### src/rtl/imager_roi_crop_if.sv
// Pixel stream bundle for imager_roi_crop: raw imager stream in, cropped stream out.
// master: the side that drives in_* and receives out_*; slave: the crop block.
interface imager_roi_crop_if #(
  parameter int DATA_WIDTH = 10
);
  logic [DATA_WIDTH-1:0] in_dat;
  logic                  in_fv;
  logic                  in_lv;
  logic [DATA_WIDTH-1:0] out_dat;
  logic                  out_fv;
  logic                  out_lv;

  modport master (
    output in_dat, in_fv, in_lv,
    input  out_dat, out_fv, out_lv
  );

  modport slave (
    input  in_dat, in_fv, in_lv,
    output out_dat, out_fv, out_lv
  );
endinterface

### src/rtl/imager_roi_crop.sv
// imager_roi_crop: passes a programmable rectangular ROI of the imager stream with
// one cycle of latency, blanks everything else, and measures each frame's geometry.
// Optional build macro IMAGER_ROI_CROP_DECIMATE_EN keeps every other 2x2 Bayer quad
// inside the ROI; when undefined every ROI pixel passes.
module imager_roi_crop #(
  parameter int DATA_WIDTH     = 10,
  parameter int NUM_ROWS_WIDTH = 12,
  parameter int NUM_COLS_WIDTH = 12
) (
  input  logic                      clk,
  input  logic                      reset_n,
  input  logic                      enable,
  input  logic [NUM_ROWS_WIDTH-1:0] roi_row_start,
  input  logic [NUM_ROWS_WIDTH-1:0] roi_rows,
  input  logic [NUM_COLS_WIDTH-1:0] roi_col_start,
  input  logic [NUM_COLS_WIDTH-1:0] roi_cols,
  imager_roi_crop_if.slave          pix,
  output logic [NUM_ROWS_WIDTH-1:0] meas_rows,
  output logic [NUM_COLS_WIDTH-1:0] meas_cols,
  output logic                      meas_valid,
  output logic                      frame_err
);
  localparam int NR = NUM_ROWS_WIDTH;
  localparam int NC = NUM_COLS_WIDTH;
  localparam logic [NR-1:0] ROW_ONE = NR'(1);
  localparam logic [NC-1:0] COL_ONE = NC'(1);

  typedef enum logic [1:0] {ST_ARM, ST_WAIT, ST_FRAME} state_t;
  state_t r_state, w_state_nxt;

  logic [NC-1:0] r_col, r_width, r_cs, r_cols;
  logic [NR-1:0] r_row, r_rs, r_rows;
  logic          r_have_w, r_mism, r_lv_d;
  logic [DATA_WIDTH-1:0] r_out_dat;
  logic          r_out_fv, r_out_lv;
  logic [NR-1:0] r_meas_rows;
  logic [NC-1:0] r_meas_cols;
  logic          r_meas_valid, r_frame_err;

  logic          w_start, w_in_frame, w_end, w_active, w_lv_fall;
  logic [NC-1:0] w_col, w_cs, w_cols, w_col_nxt;
  logic [NR-1:0] w_row, w_rs, w_rows, w_row_nxt, w_end_rows;
  logic [NC:0]   w_col_end;
  logic [NR:0]   w_row_end;
  logic          w_hit, w_dec_ok, w_end_err;

  // Frame qualifiers; the fv rising cycle already belongs to the frame so a pixel on it is not lost.
  assign w_start    = enable && (r_state == ST_WAIT)  &&  pix.in_fv;
  assign w_in_frame = enable && (r_state == ST_FRAME) &&  pix.in_fv;
  assign w_end      = enable && (r_state == ST_FRAME) && !pix.in_fv;
  assign w_active   = w_start || w_in_frame;
  assign w_lv_fall  = w_in_frame && r_lv_d && !pix.in_lv;

  // On the start cycle use freshly cleared counters and the live ROI inputs.
  assign w_col  = w_start ? '0 : r_col;
  assign w_row  = w_start ? '0 : r_row;
  assign w_rs   = w_start ? roi_row_start : r_rs;
  assign w_rows = w_start ? roi_rows      : r_rows;
  assign w_cs   = w_start ? roi_col_start : r_cs;
  assign w_cols = w_start ? roi_cols      : r_cols;

  assign w_row_end = {1'b0, w_rs} + {1'b0, w_rows};
  assign w_col_end = {1'b0, w_cs} + {1'b0, w_cols};

`ifdef IMAGER_ROI_CROP_DECIMATE_EN
  logic [NC-1:0] w_col_off;
  logic [NR-1:0] w_row_off;
  assign w_col_off = w_col - w_cs;
  assign w_row_off = w_row - w_rs;
  assign w_dec_ok  = ~w_col_off[1] & ~w_row_off[1];
`else
  assign w_dec_ok  = 1'b1;
`endif

  assign w_hit = w_active && pix.in_lv && w_dec_ok &&
                 (w_row >= w_rs) && ({1'b0, w_row} < w_row_end) &&
                 (w_col >= w_cs) && ({1'b0, w_col} < w_col_end);

  // An unterminated last line still counts as a row and marks the frame malformed.
  assign w_end_rows = (r_lv_d && !(&r_row)) ? r_row + ROW_ONE : r_row;
  assign w_end_err  = r_mism || r_lv_d ||
                      (({1'b0, r_rs} + {1'b0, r_rows}) > {1'b0, w_end_rows}) ||
                      (({1'b0, r_cs} + {1'b0, r_cols}) > {1'b0, r_width});

  // Saturating next values of the column and row counters.
  always_comb begin
    w_col_nxt = w_col;
    w_row_nxt = w_row;
    if (pix.in_lv) begin
      if (!(&w_col)) w_col_nxt = w_col + COL_ONE;
    end else if (w_lv_fall) begin
      w_col_nxt = '0;
      if (!(&w_row)) w_row_nxt = w_row + ROW_ONE;
    end
  end

  // State register.
  always_ff @(posedge clk or negedge reset_n) begin
    if (!reset_n) r_state <= ST_ARM;
    else          r_state <= w_state_nxt;
  end

  // Next state: arm on fv low, open a frame on fv rise, close it on fv fall.
  always_comb begin
    w_state_nxt = r_state;
    if (!enable) begin
      w_state_nxt = ST_ARM;
    end else begin
      case (r_state)
        ST_ARM:   if (!pix.in_fv) w_state_nxt = ST_WAIT;
        ST_WAIT:  if (pix.in_fv)  w_state_nxt = ST_FRAME;
        ST_FRAME: if (!pix.in_fv) w_state_nxt = ST_WAIT;
        default:  w_state_nxt = ST_ARM;
      endcase
    end
  end

  // Counters, ROI shadow, line-width tracking, output and measurement registers.
  always_ff @(posedge clk or negedge reset_n) begin
    if (!reset_n) begin
      r_col <= '0; r_row <= '0; r_width <= '0; r_have_w <= 1'b0; r_mism <= 1'b0; r_lv_d <= 1'b0;
      r_rs <= '0; r_rows <= '0; r_cs <= '0; r_cols <= '0;
      r_out_dat <= '0; r_out_fv <= 1'b0; r_out_lv <= 1'b0;
      r_meas_rows <= '0; r_meas_cols <= '0; r_meas_valid <= 1'b0; r_frame_err <= 1'b0;
    end else if (!enable) begin
      r_col <= '0; r_row <= '0; r_lv_d <= 1'b0;
      r_out_dat <= '0; r_out_fv <= 1'b0; r_out_lv <= 1'b0;
      r_meas_valid <= 1'b0;
    end else begin
      r_lv_d       <= pix.in_lv;
      r_out_fv     <= w_active;
      r_out_lv     <= w_hit;
      r_out_dat    <= w_hit ? pix.in_dat : '0;
      r_meas_valid <= w_end;
      if (w_start) begin
        r_rs <= roi_row_start; r_rows <= roi_rows;
        r_cs <= roi_col_start; r_cols <= roi_cols;
        r_width <= '0; r_have_w <= 1'b0; r_mism <= 1'b0;
      end
      if (w_active) begin
        r_col <= w_col_nxt;
        r_row <= w_row_nxt;
      end
      if (w_lv_fall) begin
        if (!r_have_w) begin
          r_width  <= r_col;
          r_have_w <= 1'b1;
        end else if (r_col != r_width) begin
          r_mism <= 1'b1;
        end
      end
      if (w_end) begin
        r_meas_rows <= w_end_rows;
        r_meas_cols <= r_width;
        r_frame_err <= w_end_err;
        r_col <= '0;
        r_row <= '0;
      end
    end
  end

  assign pix.out_dat = r_out_dat;
  assign pix.out_fv  = r_out_fv;
  assign pix.out_lv  = r_out_lv;
  assign meas_rows   = r_meas_rows;
  assign meas_cols   = r_meas_cols;
  assign meas_valid  = r_meas_valid;
  assign frame_err   = r_frame_err;
endmodule

### src/flat_wrapper.sv
// flat-port wrapper written by rule: the top's interface ports become plain ports
module imager_roi_crop_flat 
#(
  parameter int DATA_WIDTH     = 10,
  parameter int NUM_ROWS_WIDTH = 12,
  parameter int NUM_COLS_WIDTH = 12
)
  (clk, reset_n, enable, roi_row_start, roi_rows, roi_col_start, roi_cols, meas_rows, meas_cols, meas_valid, frame_err, pix_in_dat, pix_in_fv, pix_in_lv, pix_out_dat, pix_out_fv, pix_out_lv);
  imager_roi_crop_if #(.DATA_WIDTH(DATA_WIDTH)) pix_i ();
  input  logic clk;
  input  logic reset_n;
  input  logic enable;
  input  logic [NUM_ROWS_WIDTH-1:0] roi_row_start;
  input  logic [NUM_ROWS_WIDTH-1:0] roi_rows;
  input  logic [NUM_COLS_WIDTH-1:0] roi_col_start;
  input  logic [NUM_COLS_WIDTH-1:0] roi_cols;
  output logic [NUM_ROWS_WIDTH-1:0] meas_rows;
  output logic [NUM_COLS_WIDTH-1:0] meas_cols;
  output logic meas_valid;
  output logic frame_err;
  input wire logic [$bits(pix_i.in_dat)-1:0] pix_in_dat;
  input wire logic [$bits(pix_i.in_fv)-1:0] pix_in_fv;
  input wire logic [$bits(pix_i.in_lv)-1:0] pix_in_lv;
  output wire logic [$bits(pix_i.out_dat)-1:0] pix_out_dat;
  output wire logic [$bits(pix_i.out_fv)-1:0] pix_out_fv;
  output wire logic [$bits(pix_i.out_lv)-1:0] pix_out_lv;
  assign pix_i.in_dat = pix_in_dat;
  assign pix_i.in_fv = pix_in_fv;
  assign pix_i.in_lv = pix_in_lv;
  assign pix_out_dat = pix_i.out_dat;
  assign pix_out_fv = pix_i.out_fv;
  assign pix_out_lv = pix_i.out_lv;
  imager_roi_crop #(.DATA_WIDTH(DATA_WIDTH), .NUM_ROWS_WIDTH(NUM_ROWS_WIDTH), .NUM_COLS_WIDTH(NUM_COLS_WIDTH)) u_core (.clk(clk), .reset_n(reset_n), .enable(enable), .roi_row_start(roi_row_start), .roi_rows(roi_rows), .roi_col_start(roi_col_start), .roi_cols(roi_cols), .pix(pix_i), .meas_rows(meas_rows), .meas_cols(meas_cols), .meas_valid(meas_valid), .frame_err(frame_err));
endmodule
### config.mk
export PLATFORM = ihp-sg13g2
export DESIGN_NAME = imager_roi_crop_flat
export DESIGN_NICKNAME = d
export VERILOG_FILES = /design/src/rtl/imager_roi_crop_if.sv /design/src/rtl/imager_roi_crop.sv /design/src/flat_wrapper.sv
export SDC_FILE = /design/constraint.sdc
export NUM_CORES = 1
export LEC_CHECK = 0
export BUFFER_PORTS_ARGS = -buffer_cell sg13g2_buf_2
export CAP_MARGIN = 25
export CELL_PAD_IN_SITES_DETAIL_PLACEMENT = 1
export CELL_PAD_IN_SITES_GLOBAL_PLACEMENT = 2
export CORE_MARGIN = 24
export CORE_UTILIZATION = 42
export DETAILED_ROUTE_END_ITERATION = 8
export PLACE_DENSITY = 0.89
export SYNTH_ARGS = -nofsm -noshare
export SYNTH_HDL_FRONTEND = slang
export SYNTH_SLANG_ARGS = --single-unit
### constraint.sdc
create_clock -name clk -period 4.2 [get_ports clk]
set_input_delay 1.05 -clock clk [delete_from_list [all_inputs] [get_ports clk]]
set_output_delay 1.05 -clock clk [all_outputs]
set_load 0.005 [all_outputs]
======== After elaboration in Yosys (flattened, before gate mapping) ========
Cells that the tools add are included.
storage, ports and cells
  register bits after elaboration ......... 127
  bits in latches ......................... 0
  memory bits (writable) .................. 0
  memory bits (read-only) ................. 0
  output and inout bits ................... 38
  word-level logic and storage cells ...... 103
  memories kept ........................... 0
operators by class
  $add $sub $neg .......................... 7
  multipliers ............................. 0
  div/mod/pow operators ................... 0
  order comparisons ....................... 6
  eq/ne operators ......................... 6
  shifts and indexed selects .............. 0
  mux-type cells .......................... 39
  bitwise logic cells ..................... 0
  reduce and logical (&&, ||, !) cells .... 27
operator list
  kind                                                                      count
  12-bit two-way mux                                                        22
  12-bit by 12-bit adder with 13-bit output                                 4
  12-bit by 1-bit adder with 12-bit output (second input constant)          3
  12-bit AND reduction                                                      3
  13-bit by 12-bit > comparator with 1-bit output                           2
  12-bit by 13-bit < comparator with 1-bit output                           2
  12-bit >= comparator                                                      2
  10-bit two-way mux                                                        2
  1-bit logical AND                                                         13
  12-bit inequality test                                                    1
  1-bit two-way mux                                                         11
  2-bit two-way mux                                                         3
  3-bit inequality test (second input constant)                             2
  1-bit logical OR                                                          4
  2-bit one-hot mux with 2 select lines                                     1
  2-bit AND reduction                                                       2
  1-bit zero test                                                           3
  3-bit by 1-bit inequality test with 1-bit output (second input constant)  1
  2-bit by 1-bit == test with 1-bit output (second input constant)          1
  2-bit == test (second input constant)                                     1
  2-bit zero test                                                           1
  2-bit OR reduction                                                        1

======== Longest topological paths before layout ========
Gate-level depths: netlist of the first run.
  word-level depth ........................ 11
  mapped depth ............................ 19
  depth with buffers taken out ............ 15

======== Worst setup path after synthesis of the first run ========
OpenSTA, ideal clock, no wires.
  kind .................................... input-to-reg
  from .................................... in enable
  to ...................................... reg u_core.r_out_dat[0], in the netlist u_core.pix.out_dat[0]
  arrival ................................. 2937 ps
  slack ................................... 1132 ps
  stages .................................. 19
  cell sequence ........................... buf_8 -> and2_2 -> buf_8 -> nand2_2 -> buf_8 -> or4_2 -> nand4_1 -> nand3b_1 -> buf_2 -> nand3_1 -> nand3_1 -> buf_8 -> mux2_1 -> or4_1 -> a21oi_2 -> a221oi_1 -> o21ai_1 -> buf_4 -> a221oi_1
on the way
  longest elaborated chain between the ends .. 10
ends and longest elaborated chain
  item                                                                                         RTL line                                      RTL
  start, declared                                                                              flat_wrapper.sv:12                            input logic enable;
  1-bit logical AND, on equally long branches (2 in a row)                                     imager_roi_crop.sv:48, imager_roi_crop.sv:49
  12-bit two-way mux (tied with other cells)                                                   imager_roi_crop.sv:57                         assign w_rs = w_start ? roi_row_start : r_rs;
  12-bit by 12-bit adder with 13-bit output (tied with other cells)                            imager_roi_crop.sv:62                         assign w_row_end = {1'b0, w_rs} + {1'b0, w_rows};
  12-bit by 13-bit < comparator with 1-bit output / 1-bit logical AND (equally long branches)  imager_roi_crop.sv:76, imager_roi_crop.sv:75
  1-bit logical AND (2 in a row)                                                               imager_roi_crop.sv:76                         (w_row >= w_rs) && ({1'b0, w_row} < w_row_end) &&
  1-bit logical AND                                                                            imager_roi_crop.sv:77                         (w_col >= w_cs) && ({1'b0, w_col} < w_col_end);
  10-bit two-way mux                                                                           imager_roi_crop.sv:133                        r_out_dat <= w_hit ? pix.in_dat : '0;
  10-bit two-way mux *                                                                         imager_roi_crop.sv:125                        end else if (!enable) begin
  end signal, assigned                                                                         imager_roi_crop.sv:133
  end, declared                                                                                imager_roi_crop.sv:34                         logic [DATA_WIDTH-1:0] r_out_dat;
Mark *: on every way between the ends. The rest lies on a longest branch, timed or not.
A chain may end at the register's enable or synchronous reset.

======== Final worst setup path of the first run ========
  from .................................... in enable
  to ...................................... reg u_core.r_out_dat[8], in the netlist u_core.pix.out_dat[8]
The elaborated chain is that of the path after synthesis.

==> out/qor.csv, run 1 <==
metric;value;unit
Setup Buffers After CTS;0;
outcome;finished, violations left;
Syn Nets;1499;
Hold Path Sink;u_core.meas_cols[5];
dpl hpwl;38700;um
Worst Tran Pin Value;0.493;ns
WHS Path Cells;2;
Hold Buf Count CTS;0;
crit path from;enable;
routability cong.;0.492;
#FFs+latches synth;127;
area delta synth->final;7.81;%
Total GRT Usage;9.14;%
most used cell, CP;buf_1;
Placed Cells;1482;
grt total ovfl;0;
Critical Path AT;3.70;ns
FMAX;288;MHz
fin nets;1596;
chip height;264;um
pwr/cell area;238;nW/um^2
Die X;264;um
vias in the first global route;10700;
# port buffers;100;
wire length per cell;31.3;um
initial core utilization;42.8;%
CP peak stage delay;0.30;ns
Clock Sinks;127;
Peak supply drop;3980;uV
hold path start;u_core.meas_cols[5];
Syn Area/Cell;13.6;um^2
max_cap viols;0;
max-fanout violation count;1;
reg2reg path depth;15;
clk slew on worst S/H paths;0.02;ns
# diodes;0;
Startpoint Class;input port;
Hold Crit Class;reg2reg;
FP Rows;56;
drt pass-1 iters;5;
Die ar.;69500;um^2
Filler Cell Count;3267;
CP endpoint kind;register;
worst-path cell chain;buf_2 > nand2_2 > nor2_2 > buf_1 > a21oi_2 > inv_1 > nor2_2 > nand3b_1 > nand3_1 > nand3_1 > buf_1 > mux2_1 > or4_1 > a21oi_2 > a221oi_1 > o21ai_1 > buf_1 > a221oi_1;
synthesized instance count;1436;
delay-heaviest family, CP;simple AND/OR/NAND/NOR gates;
sequential share of the synthesized area;31.9;%
Max Root-Sink Buffers;3;
Tapcell Cnt;0;
CP max stage cell;nand3_1;
Bufs and invs on worst path;5;
DRC viols;0;
Mapped Area;19500;um^2
Final period util;82.5;%
unrepaired setup endpoints after global routing;no;
Setup violations, final;0;
Syn. warnings;1;
worst path required time;4.43;ns
commonest non-fill, non-tap cell in the layout;o21ai_1;
crit-path max FO;8;
CTS H-tree lvls;5;
Layout Cells excl Fill;1532;
CTS buffer count;49;
most frequent cells in the layout;145 x o21ai_1, 127 x dfrbpq_1, 124 x nand2_1, 103 x buf_2, 101 x nor2_1;
Iter 0 DRT Violations;586;
Root Buffer;buf_8;
critical path class;in2reg;
Worst R2R Setup Slack;1.25;ns
clock skew;0.00870;ns
count of different cell masters after synthesis;45;
Fin. Hold Viols;0;
top_reg_cell synth;dfrbpq_1;
vias per cell;6.81;
io pins;101;
TNS Setup;0;ns
initial antenna violation count;0;
antenna viol nets, final;0;
Slew HR;80.4;%
Reg-to-Reg End;u_core.pix.out_dat[8];
Leak;1510;nW
worst-skew pair later-pin latency;0.37;ns
post_cts resized;0;
routed vias;10400;
first-pass GRT wire length;74600;um
Final Max Slew Viols;0;
min cycle time layout;3.47;ns
largest net degree at the start of global routing;17;
CTS tree;done;
Core Area;45600;um^2
failing checks;max-fanout violations;
Routed WL;48000;um
launch point of the worst reg-to-reg path;u_core.r_rs[0];
share of cells above drive strength 1;12.4;%
-- metal layers --
metal	track usage [%]	routed length, um	up-vias
Metal1	-	-	5279
Metal2	24.6	27300	4924
Metal3	13.1	19300	222
Metal4	0.0499	1320	2
Metal5	0	15	-
-- how the worst max path moves through the flow --
stage | cells after the start | slack (ns) | to
final | 18 | 0.73 | u_core.pix.out_dat[8]
after floorplan | 19 | 1.13 | u_core.pix.out_dat[0]
after CTS | 18 | 0.76 | u_core.pix.out_dat[8]
after global placement | 18 | 0.53 | u_core.pix.out_dat[0]
after global routing | 17 | 0.48 | u_core.pix.out_dat[7]
after detailed placement | 18 | 0.38 | u_core.pix.out_dat[0]
-- cells by family (layout without fill, tap and decap cells) --
family | count (synthesis) | after routing | synth area share, %
DFF | 127 | 127 | 31.9
buffers and inverters | 235 | 331 | 10.5
muxes | 50 | 50 | 4.67
xor gates and xnor gates | 105 | 105 | 7.80
AOI/OAI and AO/OA | 379 | 379 | 20.5
and+or+nand+nor | 540 | 540 | 24.8
-- area by class of cell --
| cell class | instances | area (um^2) | share of cell area, % |
|---|---|---|---|
| Multi-Input combinational cell | 1074 | 11300 | 53.5 |
| Clock buffer | 49 | 1500 | 7.14 |
| Inverter | 93 | 508 | 2.41 |
| Clock inverter | 1 | 5.44 | 0.0259 |
| Timing Repair Buffer | 188 | 1550 | 7.37 |
| Sequential cell | 127 | 6220 | 29.5 |
-- power breakdown --
| group | internal, mW | switching (mW) | total [mW] |
|---|---|---|---|
| clock | 1.13 | 0.471 | 1.60 |
| sequential | 1.81 | 0.113 | 1.92 |
| combinational | 0.589 | 0.887 | 1.48 |
-- cell usage after synthesis (2+ instances only) --
| cell | number | area, um^2 |
|---|---|---|
| a21o_1 | 45 | 572 |
| a21oi_1 | 92 | 835 |
| a21oi_2 | 9 | 131 |
| a221oi_1 | 51 | 740 |
| a22oi_1 | 37 | 401 |
| and2_1 | 32 | 290 |
| and2_2 | 2 | 21.8 |
| and3_1 | 14 | 178 |
| and4_1 | 7 | 102 |
| buf_1 | 87 | 631 |
| buf_2 | 18 | 163 |
| buf_4 | 16 | 232 |
| buf_8 | 19 | 448 |
| dfrbpq_1 | 127 | 6220 |
| inv_1 | 92 | 501 |
| mux2_1 | 47 | 853 |
| mux2_2 | 3 | 59.9 |
| nand2_1 | 124 | 900 |
| nand2_2 | 3 | 32.7 |
| nand2b_1 | 29 | 263 |
| nand3_1 | 51 | 463 |
| nand3b_1 | 4 | 50.8 |
| nand4_1 | 34 | 370 |
| nor2_1 | 101 | 733 |
| nor2_2 | 3 | 32.7 |
| nor2b_1 | 13 | 118 |
| nor3_1 | 48 | 435 |
| nor4_1 | 21 | 229 |
| nor4_2 | 2 | 43.5 |
| o21ai_1 | 145 | 1320 |
| or2_1 | 26 | 236 |
| or2_2 | 8 | 87.1 |
| or3_1 | 7 | 88.9 |
| or3_2 | 2 | 29.0 |
| or4_1 | 4 | 58.1 |
| xnor2_1 | 65 | 943 |
| xor2_1 | 40 | 581 |
-- metrics by stage --
step	hold WS, ns	setup slack [ns]	instance area [um^2]	power [mW]	utilization, %
final	0.276	0.734	21100	5.00	46.2
after global routing	0.298	0.483	21100	5.26	46.2
after CTS	0.282	0.759	21100	5.00	46.2
after detailed placement	0.276	0.384	19500	3.40	42.8
after global placement	0.270	0.531	19500	3.34	42.8
after floorplan	0.270	1.13	19500	3.13	-
-- worst register-to-register path: cells and delay by family, from the launching register on --
family,cells,stage delay (ns)
AO/OA/AOI/OAI,7,0.94
buffers and inverters,2,0.37
flip-flops,1,0.24
multiplexers,1,0.13
AND/OR/NAND/NOR,5,1.13
Power figures use the tool's default switching activity.
==> run 2: changes to the inputs <==
- CORE_UTILIZATION: 42 -> 36
- PLACE_DENSITY: 0.89 -> 0.81
- clock period: 4.2 -> 2.95 ns (I/O delays scaled with it)
==> run 2 against run 1 <==
  * The run still ends with max-fanout violations unresolved
  * Clock-buffer cell count unchanged
  * Utilization down 4.4 points
  * Cell count up 7.0%
  * First-iteration DRC count up 0.17%
  * Combinational power up 52%
  * Routed wire length up 3.2%
  * Sequential power up 43%
  * Critical path depth down 5
  * Hold slack better by 0.0018 ns
  * Die area up 14%
  * Critical path type is now reg2reg
  * Critical endpoint is now u_core.frame_err
  * Largest power group unchanged
  * Highest routed layer is now Metal4
==> out/qor.csv, run 2 (synthesis results as in run 1) <==
metric;value;unit;change
outcome;finished, violations left;;
failing checks;max-fanout violations;;
routed vias;10700;;+3.0%
Slew HR;79.3;%;-1.0 points
share of cells above drive strength 1;13.4;%;+1.0 points
Metal3 wirelength from detailed routing;20500;um;+5.8%
Setup violations, final;0;;unchanged
CTS tree;done;;
# port buffers;100;;unchanged
Clock Sinks;127;;unchanged
dpl hpwl;40200;um;+3.7%
Fin. Hold Viols;0;;unchanged
DRC viols;0;;unchanged
DRT Metal2 WL;27600;um;+1.3%
routed wl Metal4;1380;um;+4.5%
clock skew;0.00940;ns;+0.000702 ns
Die X;281;um;+6.6%
unrepaired setup endpoints after global routing;no;;
Startpoint Class;register;;
largest net degree at the start of global routing;17;;unchanged
Hold Crit Class;reg2reg;;
area delta synth->final;12.9;%;
FMAX;368;MHz;
fin nets;1704;;+6.8%
initial core utilization;37.0;%;-5.8 points
worst-skew pair later-pin latency;0.37;ns;about the same
initial antenna violation count;0;;unchanged
Final period util;92.0;%;
first-pass GRT wire length;77300;um;+3.7%
grt total ovfl;0;;unchanged
commonest non-fill, non-tap cell in the layout;buf_1;;
Layout Cells excl Fill;1640;;+7.0%
Total GRT Usage;8.10;%;-1.0 points
clk slew on worst S/H paths;0.02;ns;about the same
routability cong.;0.479;;-2.6%
CTS H-tree lvls;5;;unchanged
critical path class;reg2reg;;
Final Max Slew Viols;0;;unchanged
max-fanout violation count;1;;unchanged
Worst Tran Pin Value;0.519;ns;+0.0263 ns
Max Root-Sink Buffers;3;;unchanged
pwr/cell area;331;nW/um^2;+39%
most frequent cells in the layout;163 x buf_1, 145 x o21ai_1, 127 x dfrbpq_1, 124 x nand2_1, 118 x buf_2;;
antenna viol nets, final;0;;unchanged
FP Rows;60;;+7.1%
post_cts resized;0;;unchanged
vias in the first global route;11100;;+4.2%
Routed WL;49500;um;+3.2%
Tapcell Cnt;0;;unchanged
io pins;101;;unchanged
Placed Cells;1588;;+7.2%
min cycle time layout;2.71;ns;
Core Area;52800;um^2;+16%
crit-path max FO;7;;-1
max_cap viols;0;;unchanged
drt pass-1 iters;5;;unchanged
vias per cell;6.55;;-3.8%
chip height;281;um;+6.6%
Root Buffer;buf_8;;
CP endpoint kind;register;;
# diodes;0;;unchanged
Peak supply drop;8970;uV;+130%
Die ar.;78900;um^2;+14%
Critical Path AT;2.95;ns;-0.75 ns
wire length per cell;30.2;um;-3.6%
TNS Setup;0;ns;unchanged
CTS buffer count;49;;unchanged
Iter 0 DRT Violations;587;;+0.17%
Leak;1880;nW;+25%
worst path required time;3.19;ns;-1.24 ns
-- run 2: changes by cell type in the layout (fill, tap and decap cells not counted) --
cell	delta
buf_4	+6
buf_2	+15
buf_1	+78
buf_8	+9
-- run 2: power by group --
part / switching (mW) / total, mW / internal, mW
Combinational: 1.29 / 2.25 / 0.958
Sequential: 0.165 / 2.74 / 2.58
Clock: 0.688 / 2.30 / 1.61
Total: 2.15 / 7.29 / 5.14
-- run 2: layout make-up --
cell class                 instances  area [um^2]
multi-input combinational       1074        11300
fill                            3866        30700
sequential                       127         6220
clock inverter                     1         5.44
timing repair buffer             296         2550
clock buffer                      49         1500
inverter                          93          508
-- run 2: routing by layer --
metal,track usage [%],vias up,part of all wire (%)
Metal1,-,5487,-
Metal2,21.2,5036,56
Metal3,12.1,220,41
Metal4,0,0,2.8
Metal5,0,-,0
-- run 2: worst max-delay path: stages, from the launching register on --
cell,delay (ns)
dfrbpq_1,0.23
a22oi_1,0.17
nand3_1,0.30
a221oi_1,0.29
nor3_1,0.17
nor4_2,0.26
nor3_1,0.11
nor3_2,0.25
a21o_1,0.13
and4_1,0.18
nor2b_1,0.13
a22oi_1,0.12
a21o_1,0.15
a22oi_1,0.07
-- run 2: final timing paths --
kind	start	endpoint	slack [ns]	cells past startpoint
worst max register to register	u_core.r_cs[1]	u_core.frame_err	0.24	13
worst max-delay path	u_core.r_cs[1]	u_core.frame_err	0.24	13
worst min-delay path	u_core.meas_cols[10]	u_core.meas_cols[10]	0.28	2
min in group asynchronous	reset_n	u_core.r_rs[10]	0.82	2
worst min register to register	u_core.meas_cols[10]	u_core.meas_cols[10]	0.28	2
max in group asynchronous	reset_n	u_core.meas_cols[7]	1.56	4
-- run 2: per-stage QoR --
stage / utilization, % / power (mW) / setup slack [ns] / hold WS, ns / cell area [um^2]
2_1_floorplan: - / 4.46 / 0.194 / 0.270 / 19500
3_3_place_gp: 38.9 / 4.91 / -0.0851 / 0.271 / 20500
3_5_place_dp: 38.9 / 4.98 / -0.194 / 0.275 / 20500
4_1_cts: 41.7 / 7.30 / 0.191 / 0.281 / 22000
5_1_grt: 41.8 / 7.67 / 0.00700 / 0.288 / 22100
6_report: 41.8 / 7.29 / 0.236 / 0.278 / 22100
-- run 2: timing repair --
item	in CTS	in global routing
setup buffers	0	2
hold buffers	0	0
setup endpoints to repair	0	7
==> run 3: changes to the inputs <==
- CAP_MARGIN: 25 -> unset
- CORE_MARGIN: 24 -> unset
==> run 3 against run 2 <==
  * The flow still finishes with violations (max-fanout violations)
  * Critical path depth up 4
  * Maximum frequency down 1.4%
  * Utilization down 0.89 points
  * Largest power group unchanged
  * Hold slack worse by 0.00052 ns
  * Sequential share of layout area up 0.20 points
==> out/qor.csv, run 3 (synthesis results as in run 1) <==
metric;value;unit;change
hold path start;u_core.meas_cols[1];;
dpl hpwl;40200;um;+0.11%
pre-CTS WS;-0.181;ns;+0.0131 ns
Die X;268;um;-4.6%
Final WS setup;0.198;ns;-0.0378 ns
critical path class;in2reg;;
Power Total;7.27;mW;-0.31%
Hold Buf Count CTS;0;;unchanged
area delta synth->final;12.1;%;
drt pass-1 iters;4;;-1
Hold Crit Class;reg2reg;;
Layout Cells excl Fill;1633;;-0.43%
Startpoint Class;input port;;
Total GRT Usage;8.99;%;+0.89 points
largest net degree at the start of global routing;17;;unchanged
fin nets;1697;;-0.41%
CP endpoint kind;register;;
Iter 0 DRT Violations;512;;-13%
crit-path max FO;5;;-2
routed vias;10600;;-1.4%
launch point of the worst reg-to-reg path;u_core.r_rs[0];;
failing checks;max-fanout violations;;
vias per cell;6.49;;-0.95%
worst path required time;3.18;ns;about the same
min cycle time layout;2.75;ns;+0.0378 ns
pwr/cell area;332;nW/um^2;+0.40%
CTS tree;done;;
post_cts resized;0;;unchanged
GR Layer Usage Metal4;0.0780;%;+0.078 points
Bufs and invs on worst path;4;;+4
share of cells above drive strength 1;12.9;%;-0.55 points
Worst Tran Pin Value;0.551;ns;+0.0321 ns
CTS H-tree lvls;5;;unchanged
Setup violations, final;0;;unchanged
wire length per cell;30.2;um;about the same
Die ar.;71800;um^2;-9.0%
grt Metal3 use;13.4;%;+1.3 points
Setup Buffers After CTS;0;;unchanged
Slew HR;78.0;%;-1.3 points
clock skew;0.0206;ns;+0.0112 ns
Leak;1940;nW;+2.8%
Final Max Slew Viols;0;;unchanged
unrepaired setup endpoints after global routing;no;;
crit path from;pix_in_fv;;
Fin. Hold Viols;0;;unchanged
grt Metal2 use;23.6;%;+2.4 points
worst-skew pair later-pin latency;0.38;ns;about the same
vias in the first global route;11100;;+0.17%
Critical Path AT;2.98;ns;+0.03 ns
CTS buffer count;49;;unchanged
FP Rows;61;;+1.7%
initial core utilization;36.5;%;-0.53 points
Tapcell Cnt;0;;unchanged
Clock Sinks;127;;unchanged
antenna viol nets, final;0;;unchanged
Max Root-Sink Buffers;3;;unchanged
delay-heaviest family, CP;compound AO/OA/AOI/OAI gates;;
CP peak stage delay;0.33;ns;+0.03 ns
io pins;101;;unchanged
# port buffers;100;;unchanged
chip height;268;um;-4.6%
Core Area;53600;um^2;+1.5%
grt total ovfl;0;;unchanged
max_cap viols;0;;unchanged
commonest non-fill, non-tap cell in the layout;buf_1;;
outcome;finished, violations left;;
# diodes;0;;unchanged
Placed Cells;1583;;-0.31%
gr busiest metal;Metal2;;
worst-path cell chain;buf_2 > and2_2 > nand2_2 > buf_8 > buf_1 > mux2_2 > a221oi_1 > a21o_1 > a22oi_1 > o21ai_1 > a221oi_1 > nand2b_1 > a221oi_1 > o21ai_1 > buf_2 > or2_2 > a221oi_1;;
Peak supply drop;6050;uV;-33%
DRC viols;0;;unchanged
Filler Cell Count;3924;;+1.5%
max-fanout violation count;1;;unchanged
CP max stage cell;a221oi_1;;
Final Util;40.9;%;-0.89 points
first-pass GRT wire length;76700;um;-0.73%
Root Buffer;buf_8;;
routability cong.;0.489;;+2.0%
initial antenna violation count;0;;unchanged
clk slew on worst S/H paths;0.02;ns;about the same
Final period util;93.3;%;+1.3 points
FMAX;363;MHz;-1.4%
hold_ws;0.277;ns;-0.000523 ns
most used cell, CP;a221oi_1;;
most frequent cells in the layout;166 x buf_1, 145 x o21ai_1, 127 x dfrbpq_1, 124 x nand2_1, 114 x buf_2;;
Routed WL;49300;um;-0.45%
[run 3: worst paths after layout]
path | slack [ns] | end | cells past startpoint
setup / recovery | 0.20 | u_core.pix.out_dat[3] | 17
hold / removal | 0.28 | u_core.meas_cols[1] | 2
setup reg to reg | 0.30 | u_core.pix.out_dat[3] | 15
hold reg to reg | 0.28 | u_core.meas_cols[1] | 2
max in group asynchronous | 1.59 | u_core.r_rows[3] | 4
min in group asynchronous | 0.81 | u_core.r_rs[11] | 2
[run 3: area by class of cell]
| cell class | instances | area, um^2 | area share, % |
|---|---|---|---|
| clock buffers | 49 | 1500 | 6.87 |
| clock inverters | 1 | 5.44 | 0.0249 |
| multi-input cells | 1074 | 11300 | 51.4 |
| flip-flops and latches | 127 | 6220 | 28.4 |
| inverters | 93 | 508 | 2.32 |
| repair buffers | 289 | 2400 | 10.9 |
[run 3: worst reg2reg max path, stage delays in order, from the launching register on]
cell      delay, ns
dfrbpq_1       0.24
nand3_1        0.24
a21oi_2        0.18
a21oi_2        0.15
a221oi_1       0.22
nand3b_1       0.23
nand3_1        0.10
nand3_1        0.17
buf_1          0.15
o21ai_1        0.10
a21o_1         0.14
a21oi_2        0.06
a221oi_1       0.10
o21ai_1        0.14
buf_1          0.12
a221oi_1       0.17
[run 3: where the power goes]
part	switching [mW]	internal [mW]
Sequential	0.165	2.58
Combinational	1.29	0.941
Clock	0.681	1.61
Total	2.14	5.13
[run 3: layer usage]
metal,share of wire (%),wire length (um),vias to the layer above
Metal1,-,-,5484
Metal5,0.0041,2,-
Metal2,57,27800,4920
Metal3,41,20200,189
Metal4,2.6,1260,2
[run 3: through the flow]
stage	setup TNS (ns)	cell area, um^2
finish	0	21900
global placement	-1.05	20400
detailed placement	-1.73	20400
floorplan	0	19500
global route	0	21900
CTS	0	21900
